===== config.mk =====
export PLATFORM = asap7
export DESIGN_NAME = sipo_rx
export DESIGN_NICKNAME = d
export VERILOG_FILES = /design/src/rtl/sipo_rx.sv
export SDC_FILE = /design/constraint.sdc
export NUM_CORES = 1
export LEC_CHECK = 0
export BUFFER_PORTS_ARGS = -buffer_cell BUFx2_ASAP7_75t_R
export CAP_MARGIN = 20
export CORE_MARGIN = 1.5
export CORE_UTILIZATION = 42
export CORNER = TC
export CTS_CLUSTER_SIZE = 25
export DETAILED_ROUTE_END_ITERATION = 10
export GPL_TIMING_DRIVEN = 0
export SYNTH_ARGS = -nofsm -noshare
export SYNTH_HDL_FRONTEND = slang
export SYNTH_SLANG_ARGS = --single-unit

===== constraint.sdc =====
# times in ps, capacitances in fF
create_clock -name clk -period 325 [get_ports clk]
set_input_delay 16.25 -clock clk [delete_from_list [all_inputs] [get_ports clk]]
set_output_delay 16.25 -clock clk [all_outputs]
set_load 1 [all_outputs]

===== src/rtl/sipo_rx.sv =====
// Serial-in parallel-out receiver: assembles N strobed serial bits into a word
// delivered on a valid/ready output register. Optional macro: PARITY_CHECK_EN.
module sipo_rx #(
    parameter int N = 4
) (
    input  logic                   clk,
    input  logic                   rst,
    input  logic                   direction,
    input  logic                   din_valid,
    input  logic                   din,
    input  logic                   clear,
    output logic [N-1:0]           dout,
    output logic                   dout_valid,
    input  logic                   dout_ready,
    output logic                   busy,
    output logic [$clog2(N+1)-1:0] bit_cnt,
    output logic                   overrun,
    output logic                   parity_err
);

    localparam int CW = $clog2(N + 1);
    localparam logic [CW-1:0] LAST_DATA = CW'(N - 1);

    localparam logic [1:0] S_IDLE   = 2'd0;
    localparam logic [1:0] S_SHIFT  = 2'd1;
`ifdef PARITY_CHECK_EN
    localparam logic [1:0] S_PARITY = 2'd2;
`endif

    logic [1:0]    state_q, state_d;
    logic [CW-1:0] bit_cnt_q, bit_cnt_d;
    logic [N-1:0]  sreg_q, sreg_d;
    logic          dir_q, dir_d;
    logic [N-1:0]  dout_q, dout_d;
    logic          dout_valid_q, dout_valid_d;
    logic          overrun_q, overrun_d;
    logic          parity_err_q, parity_err_d;

    logic          dir_eff;
    logic [N-1:0]  shifted;
    logic          complete;
    logic [N-1:0]  word;
    logic          word_perr;

    // The first bit of a frame uses the live direction; later bits use the latched one.
    assign dir_eff = (state_q == S_IDLE) ? direction : dir_q;
    assign shifted = dir_eff ? {sreg_q[N-2:0], din} : {din, sreg_q[N-1:1]};

    always_comb begin
        state_d   = state_q;
        bit_cnt_d = bit_cnt_q;
        sreg_d    = sreg_q;
        dir_d     = dir_q;
        complete  = 1'b0;
        word      = sreg_q;
        word_perr = 1'b0;

        if (clear) begin
            state_d   = S_IDLE;
            bit_cnt_d = '0;
            sreg_d    = '0;
        end else if (din_valid) begin
            case (state_q)
                S_IDLE: begin
                    dir_d     = direction;
                    sreg_d    = shifted;
                    bit_cnt_d = CW'(1);
                    state_d   = S_SHIFT;
                end
                S_SHIFT: begin
                    if (bit_cnt_q == LAST_DATA) begin
`ifdef PARITY_CHECK_EN
                        sreg_d    = shifted;
                        bit_cnt_d = bit_cnt_q + CW'(1);
                        state_d   = S_PARITY;
`else
                        complete  = 1'b1;
                        word      = shifted;
                        sreg_d    = '0;
                        bit_cnt_d = '0;
                        state_d   = S_IDLE;
`endif
                    end else begin
                        sreg_d    = shifted;
                        bit_cnt_d = bit_cnt_q + CW'(1);
                    end
                end
`ifdef PARITY_CHECK_EN
                S_PARITY: begin
                    // Even parity: data bits XOR parity bit must be zero.
                    complete  = 1'b1;
                    word      = sreg_q;
                    word_perr = ^{sreg_q, din};
                    sreg_d    = '0;
                    bit_cnt_d = '0;
                    state_d   = S_IDLE;
                end
`endif
                default: begin
                    state_d   = S_IDLE;
                    bit_cnt_d = '0;
                    sreg_d    = '0;
                end
            endcase
        end
    end

    always_comb begin
        dout_d       = dout_q;
        dout_valid_d = dout_valid_q;
        overrun_d    = overrun_q;
        parity_err_d = parity_err_q;

        if (clear) begin
            overrun_d = 1'b0;
        end

        // A completed word finding the register full and not being drained is dropped.
        if (complete && dout_valid_q && !dout_ready) begin
            overrun_d = 1'b1;
        end else begin
            if (dout_valid_q && dout_ready) begin
                dout_valid_d = 1'b0;
            end
            if (complete) begin
                dout_d       = word;
                dout_valid_d = 1'b1;
                parity_err_d = word_perr;
            end
        end
    end

    always_ff @(posedge clk or posedge rst) begin
        if (rst) begin
            state_q      <= S_IDLE;
            bit_cnt_q    <= '0;
            sreg_q       <= '0;
            dir_q        <= 1'b0;
            dout_q       <= '0;
            dout_valid_q <= 1'b0;
            overrun_q    <= 1'b0;
            parity_err_q <= 1'b0;
        end else begin
            state_q      <= state_d;
            bit_cnt_q    <= bit_cnt_d;
            sreg_q       <= sreg_d;
            dir_q        <= dir_d;
            dout_q       <= dout_d;
            dout_valid_q <= dout_valid_d;
            overrun_q    <= overrun_d;
            parity_err_q <= parity_err_d;
        end
    end

    assign dout       = dout_q;
    assign dout_valid = dout_valid_q;
    assign busy       = (bit_cnt_q != '0);
    assign bit_cnt    = bit_cnt_q;
    assign overrun    = overrun_q;
    assign parity_err = parity_err_q;

endmodule


==> results of run 1 <==
-- what timing repair did --
action	4_1_cts	5_1_grt
endpoints found under the hold margin	18	0
hold buffers	3	0
endpoints found under the setup margin	0	0
-- placed cells by master (no fill, tap or decap), types with 3 or more instances in the layout --
cell          n
NAND2x2       3
AO21x1        6
AND2x2        7
BUFx2        25
DFFASRHQNx1  15
TIEHIx1      15
AOI21x1       5
INVx1        14
AND3x1        4
OA21x2        3
OR3x1         3
OAI22x1       5
-- routing by layer --
| metal | global-route usage [%] | wire length [um] | up-vias |
|---|---|---|---|
| M1 | - | - | 323 |
| M2 | 7.93 | 83 | 395 |
| M3 | 6.43 | 84 | 31 |
| M4 | 1.31 | 11 | 13 |
| M5 | 2.48 | 13 | 0 |
| M6 | 0 | 0 | 0 |
| M7 | 0 | 0 | - |
-- power groups by stage --
stage	clock network [mW]	registers, mW	logic, mW
floorplan	0	0.0461	0.0187
global route	0.0322	0.0454	0.0253
global placement	0	0.0464	0.0234
CTS	0.0306	0.0452	0.0242
detailed placement	0	0.0464	0.0236
finish	0.0299	0.0452	0.0239
-- registers in the layout, summed over array words and instances (netlist names) --
signal / count
dout: 4
sreg_q: 4
bit_cnt: 3
dir_q: 1
dout_valid: 1
overrun: 1
state_q: 1
-- worst max-delay path by stage --
| stage | slack (ps) | endpoint | startpoint |
|---|---|---|---|
| after global placement | 107 | sreg_q[1]$_DFFE_PP0P_ | bit_cnt[0]$_DFFE_PP0P_ |
| after detailed placement | 106 | sreg_q[3]$_DFFE_PP0P_ | bit_cnt[0]$_DFFE_PP0P_ |
| after floorplan | 115 | sreg_q[1]$_DFFE_PP0P_ | bit_cnt[0]$_DFFE_PP0P_ |
| after global routing | 100 | sreg_q[1]$_DFFE_PP0P_ | bit_cnt[0]$_DFFE_PP0P_ |
| final | 105 | sreg_q[1]$_DFFE_PP0P_ | bit_cnt[0]$_DFFE_PP0P_ |
| after CTS | 107 | sreg_q[1]$_DFFE_PP0P_ | bit_cnt[0]$_DFFE_PP0P_ |
-- through the flow --
stage / hold slack [ps] / instances / cell area (um2)
3_5_place_dp: 39.1 / 151 / 14.9
2_1_floorplan: 11.0 / 97 / 12.6
5_1_grt: 0.920 / 158 / 15.4
4_1_cts: 1.76 / 158 / 15.4
6_report: 2.93 / 158 / 15.4
3_3_place_gp: 39.0 / 151 / 14.9
-- cell type report --
| class | instances | area (um2) |
|---|---|---|
| Buffer | 3 | 0.292 |
| Clock buffer | 4 | 0.292 |
| Fill cell | 163 | 11.8 |
| Inverter | 16 | 0.744 |
| Multi-Input combinational cell | 47 | 5.19 |
| Sequential cell | 15 | 5.69 |
| Tap cell | 38 | 1.11 |
| Tie cell | 16 | 0.700 |
| Timing Repair Buffer | 19 | 1.39 |
-- critical path, delay by kind of cell, from the launching register on --
kind	cells	cell delay, ps
buffers and inverters	1	22
flip-flops	1	81
AO/OA/AOI/OAI	1	15
AND/OR/NAND/NOR	3	81
-- cell families (layout without fill, tap and decap cells) --
kind of cell / Yosys count / after routing / share of synthesized area, %
compound gates: 21 / 21 / 19.8
flops: 15 / 15 / 47.4
simple gates: 26 / 26 / 23.5
other cells: 2 / 16 / 0.729
buf+inv: 19 / 42 / 8.63
==> impl_results.md, run 1 <==
- GP Congestion: 0.485
- TritonCTS Sinks: 15
- Pint: 0.0658 mW
- Sequential power share: 45.6%
- I/O pins: 18
- Clock tree buffer depth: 2
- Remaining DRCs: 0
- CP Capture Type: flop
- CP max-delay cell: DFFASRHQNx1
- Slew @ Worst Pin: 126 ps
- Final nets: 128
- N_diodes: 0
- First-pass GRT wire length: 320 um
- Worst slack, placed: 106 ps
- Clk pwr share: 30.2%
- Seq cells post-synth: 15
- Syn_area_per_cell: 0.145 um2
- Clock slew at reported path FFs: 27 ps
- DP HPWL: 160 um
- Vias: 762
- H-tree levels: 1
- Yosys warns: 1
- Final min period: 220 ps
- Critical path class: flop to flop
- Post-CTS sizing: 0
- Total global-route track usage: 3.67%
- Initial Util: 44.2%
- Die ar.: 69.6 um2
- Drt first pass iters: 2
- Vias in the first global route: 737
- Largest net degree at the start of global routing: 16
- ANT nets after route: 0
- Unrepaired setup endpoints after global routing: no
- Core area: 27.1 um2
- VDD IR max: 2920 uV
- FF-to-FF path depth: 5
- Final period util: 67.6%
- Startpoint Class: flop
- Peak Freq: 4550 MHz
- Syn Inst Count: 83
- Cts bufs inserted: 3
- WHS Path Cells: 3
- Critical path fanouts, max: 5
- Cell Area, Synth: 12.0 um2
- Sequential element share of the synthesized area: 47.4%
- Final WL: 193 um
- RR Endpoint: sreg_q[1]$_DFFE_PP0P_
- WP data required: 350 ps
- Crit-path cells: NOR2x2, AND3x2, OR3x1, BUFx6f, OAI22x1
- Sw Ratio: 33.5%
- Distinct cells, synth: 25
- Share of cells above drive strength 1: 40.0%
- Root Buffer: BUFx2
- Synth top area cells: DFFASRHQNx1 47%, OAI22x1 6.1%, AND2x2 5.1%
- Cell taking the most area after synthesis: DFFASRHQNx1
- Pwr Total: 0.0989 mW
- Share of total power in combinational logic: 24.2%
- CTS tree: done
- Setup Viol. Count Final: 0
- Max Cap Viol: 0
- Ys async rst share: 100%
- Hold_sp: clear
- DRT iter0 DRCs: 19
- Pwr dens: 6430 nW/um2
- Tightest Hold Check Type: input port to flop
- Final worst slack: 105 ps
- Die W: 8.35 um
- Layout Utilization: 56.7%
- GRT overflow: 0
- Die Y: 8.35 um
- Top_reg_cell synth: DFFASRHQNx1
- Psw: 0.0331 mW
- Fin Setup TNS: 0 ps
- FF-to-FF setup slack: 105 ps
- Routed vias/inst: 4.82
- Normalized max-slew margin: 60.5%
- Final hold vios: 0
- Arrival @ worst endpoint: 245 ps
- Synth cell count leaders: 15 x DFFASRHQNx1, 14 x INVx1, 7 x AND2x2
- WL per Instance: 1.22 um
- Max Slew Vio Count: 0
- Max incr delay on CP: 81 ps
- Setup repair bufs after CTS: 0
- Status: finished clean
- Synth top area share: 47.4%
- Synthesis-to-layout area growth: 28.3%
- WHS Endpoint: overrun$_DFFE_PP0P_
- PortBufs: 16
- RR Startpoint: bit_cnt[0]$_DFFE_PP0P_
- Top-count cell post-synth: DFFASRHQNx1
- Leak: 11.0 nW
- Clock skew: 3.27 ps
- Row count: 19
- Worst-skew pair later-pin latency: 44 ps
Note: power is estimated with default switching activity, not from simulation.
==> run 2: changes to the inputs <==
- PLACE_DENSITY: unset -> 0.67
- clock period: 325 -> 190 ps (I/O delays scaled with it)
==> impl_results.md, run 2 (synthesis gave the netlist of run 1 again) <==
- Final nets: 131
- Vias: 799
- Root Buffer: BUFx2
- Fin Setup TNS: -212 ps
- H-tree levels: 1
- Pwr Total: 0.171 mW
- First-pass GRT wire length: 322 um
- Worst-skew pair later-pin latency: 43 ps
- Core area: 27.1 um2
- DRT iter0 DRCs: 11
- Die W: 8.35 um
- Drt first pass iters: 2
- Status: complete, but fails checks
- Final hold vios: 0
- Max Slew Vio Count: 0
- Fin cells: 161
- Share of cells above drive strength 1: 41.5%
- CP Capture Type: flop
- Commonest non-fill, non-tap cells in the layout: 25 x BUFx2, 15 x DFFASRHQNx1, 15 x TIEHIx1
- Leak: 11.7 nW
- Cts bufs inserted: 3
- Max Cap Viol: 0
- Layout Utilization: 58.3%
- TritonCTS Sinks: 15
- Initial Util: 44.2%
- Final worst slack: -25.6 ps
- Setup Viol. Count Final: 11
- Failing checks: negative setup slack
- PortBufs: 16
- Commonest non-fill, non-tap cell in the layout: BUFx2
- ANT nets after route: 0
- Slew @ Worst Pin: 124 ps
- DP HPWL: 158 um
- Remaining DRCs: 0
- Normalized max-slew margin: 61.3%
- WL per Instance: 1.20 um
- Pwr dens: 10800 nW/um2
- Clock slew at reported path FFs: 26 ps
- Die Y: 8.35 um
- CTS tree: done
- Tightest Hold Check Type: input port to flop
- Final instance area: 15.8 um2
- Final period util: 113%
- Arrival @ worst endpoint: 240 ps
- Critical path fanouts, max: 5
- Row count: 19
- Cells after DPL: 151
- WP data required: 215 ps
- VDD IR max: 5480 uV
- Synthesis-to-layout area growth: 32.0%
- Unrepaired setup endpoints after global routing: yes
- Clock tree buffer depth: 2
- N_diodes: 0
- Startpoint Class: flop
- Vias in the first global route: 779
- Total global-route track usage: 3.67%
- GRT overflow: 0
- Die ar.: 69.6 um2
- Routed vias/inst: 4.96
- GP Congestion: 0.468
- Clock skew: 2.90 ps
- Placed Instance Area: 14.9 um2
- Peak Freq: 4640 MHz
- Final min period: 216 ps
- Largest net degree at the start of global routing: 16
- I/O pins: 18
- Final WL: 194 um
- Critical path class: flop to flop
## run 2: routing by layer
metal,routed length (um),vias up,part of all wire (%),GRT usage (%)
M7,0,-,0,0
M6,0,0,0,0
M5,14,0,7.2,2.18
M4,11,14,5.7,1.55
M3,89,32,46,7.01
M2,79,424,41,7.31
M1,-,329,-,-
## run 2: critical path, cell delays in order, from the launching register on
cell and delay (ps):
DFFASRHQNx1 82, NOR2x2 21, AND3x2 25, OR3x1 32, BUFx6f 22, OAI22x1 14
## run 2: final timing paths
kind,slack (ps),cells past startpoint,start,endpoint
setup / recovery,-26,5,bit_cnt[0]$_DFFE_PP0P_,sreg_q[1]$_DFFE_PP0P_
hold / removal,3,3,din_valid,dir_q$_DFFE_PP0P_
setup reg to reg,-26,5,bit_cnt[0]$_DFFE_PP0P_,sreg_q[1]$_DFFE_PP0P_
hold reg to reg,56,1,overrun$_DFFE_PP0P_,overrun$_DFFE_PP0P_
max in group asynchronous,155,3,rst,dout[3]$_DFFE_PP0P_
min in group asynchronous,7,3,rst,bit_cnt[2]$_DFFE_PP0P_
## run 2: power by group
group | switching (mW) | internal [mW] | total, mW | leakage [nW]
Sequential | 0.00509 | 0.0721 | 0.0771 | 2.51
Clock | 0.0287 | 0.0214 | 0.0501 | 0.273
Combinational | 0.0227 | 0.0213 | 0.0440 | 8.94
## run 2: repair_timing
item / CTS / global route
setup buffers: 1 / 1
endpoints found under the setup margin: 10 / 11
hold endpoints to repair: 18 / 0
pin swaps: 2 / 2
hold buffers: 4 / 0
gates resized for setup: 3 / 1
## run 2: layout make-up
class	count	area (um2)
fillers	157	11.3
plain buffers	3	0.292
inverters	16	0.744
clock buffers	4	0.292
repair buffers	22	1.65
multi-input cells	47	5.37
tie cells	16	0.700
well taps	38	1.11
flip-flops and latches	15	5.69
## run 2: per-stage QoR
stage | hold slack [ps] | setup WS, ps
floorplan | 4.23 | -17.0
global placement | 32.1 | -25.6
detailed placement | 32.6 | -26.8
CTS | 0.837 | -24.5
global route | 0.124 | -29.7
finish | 2.89 | -25.6
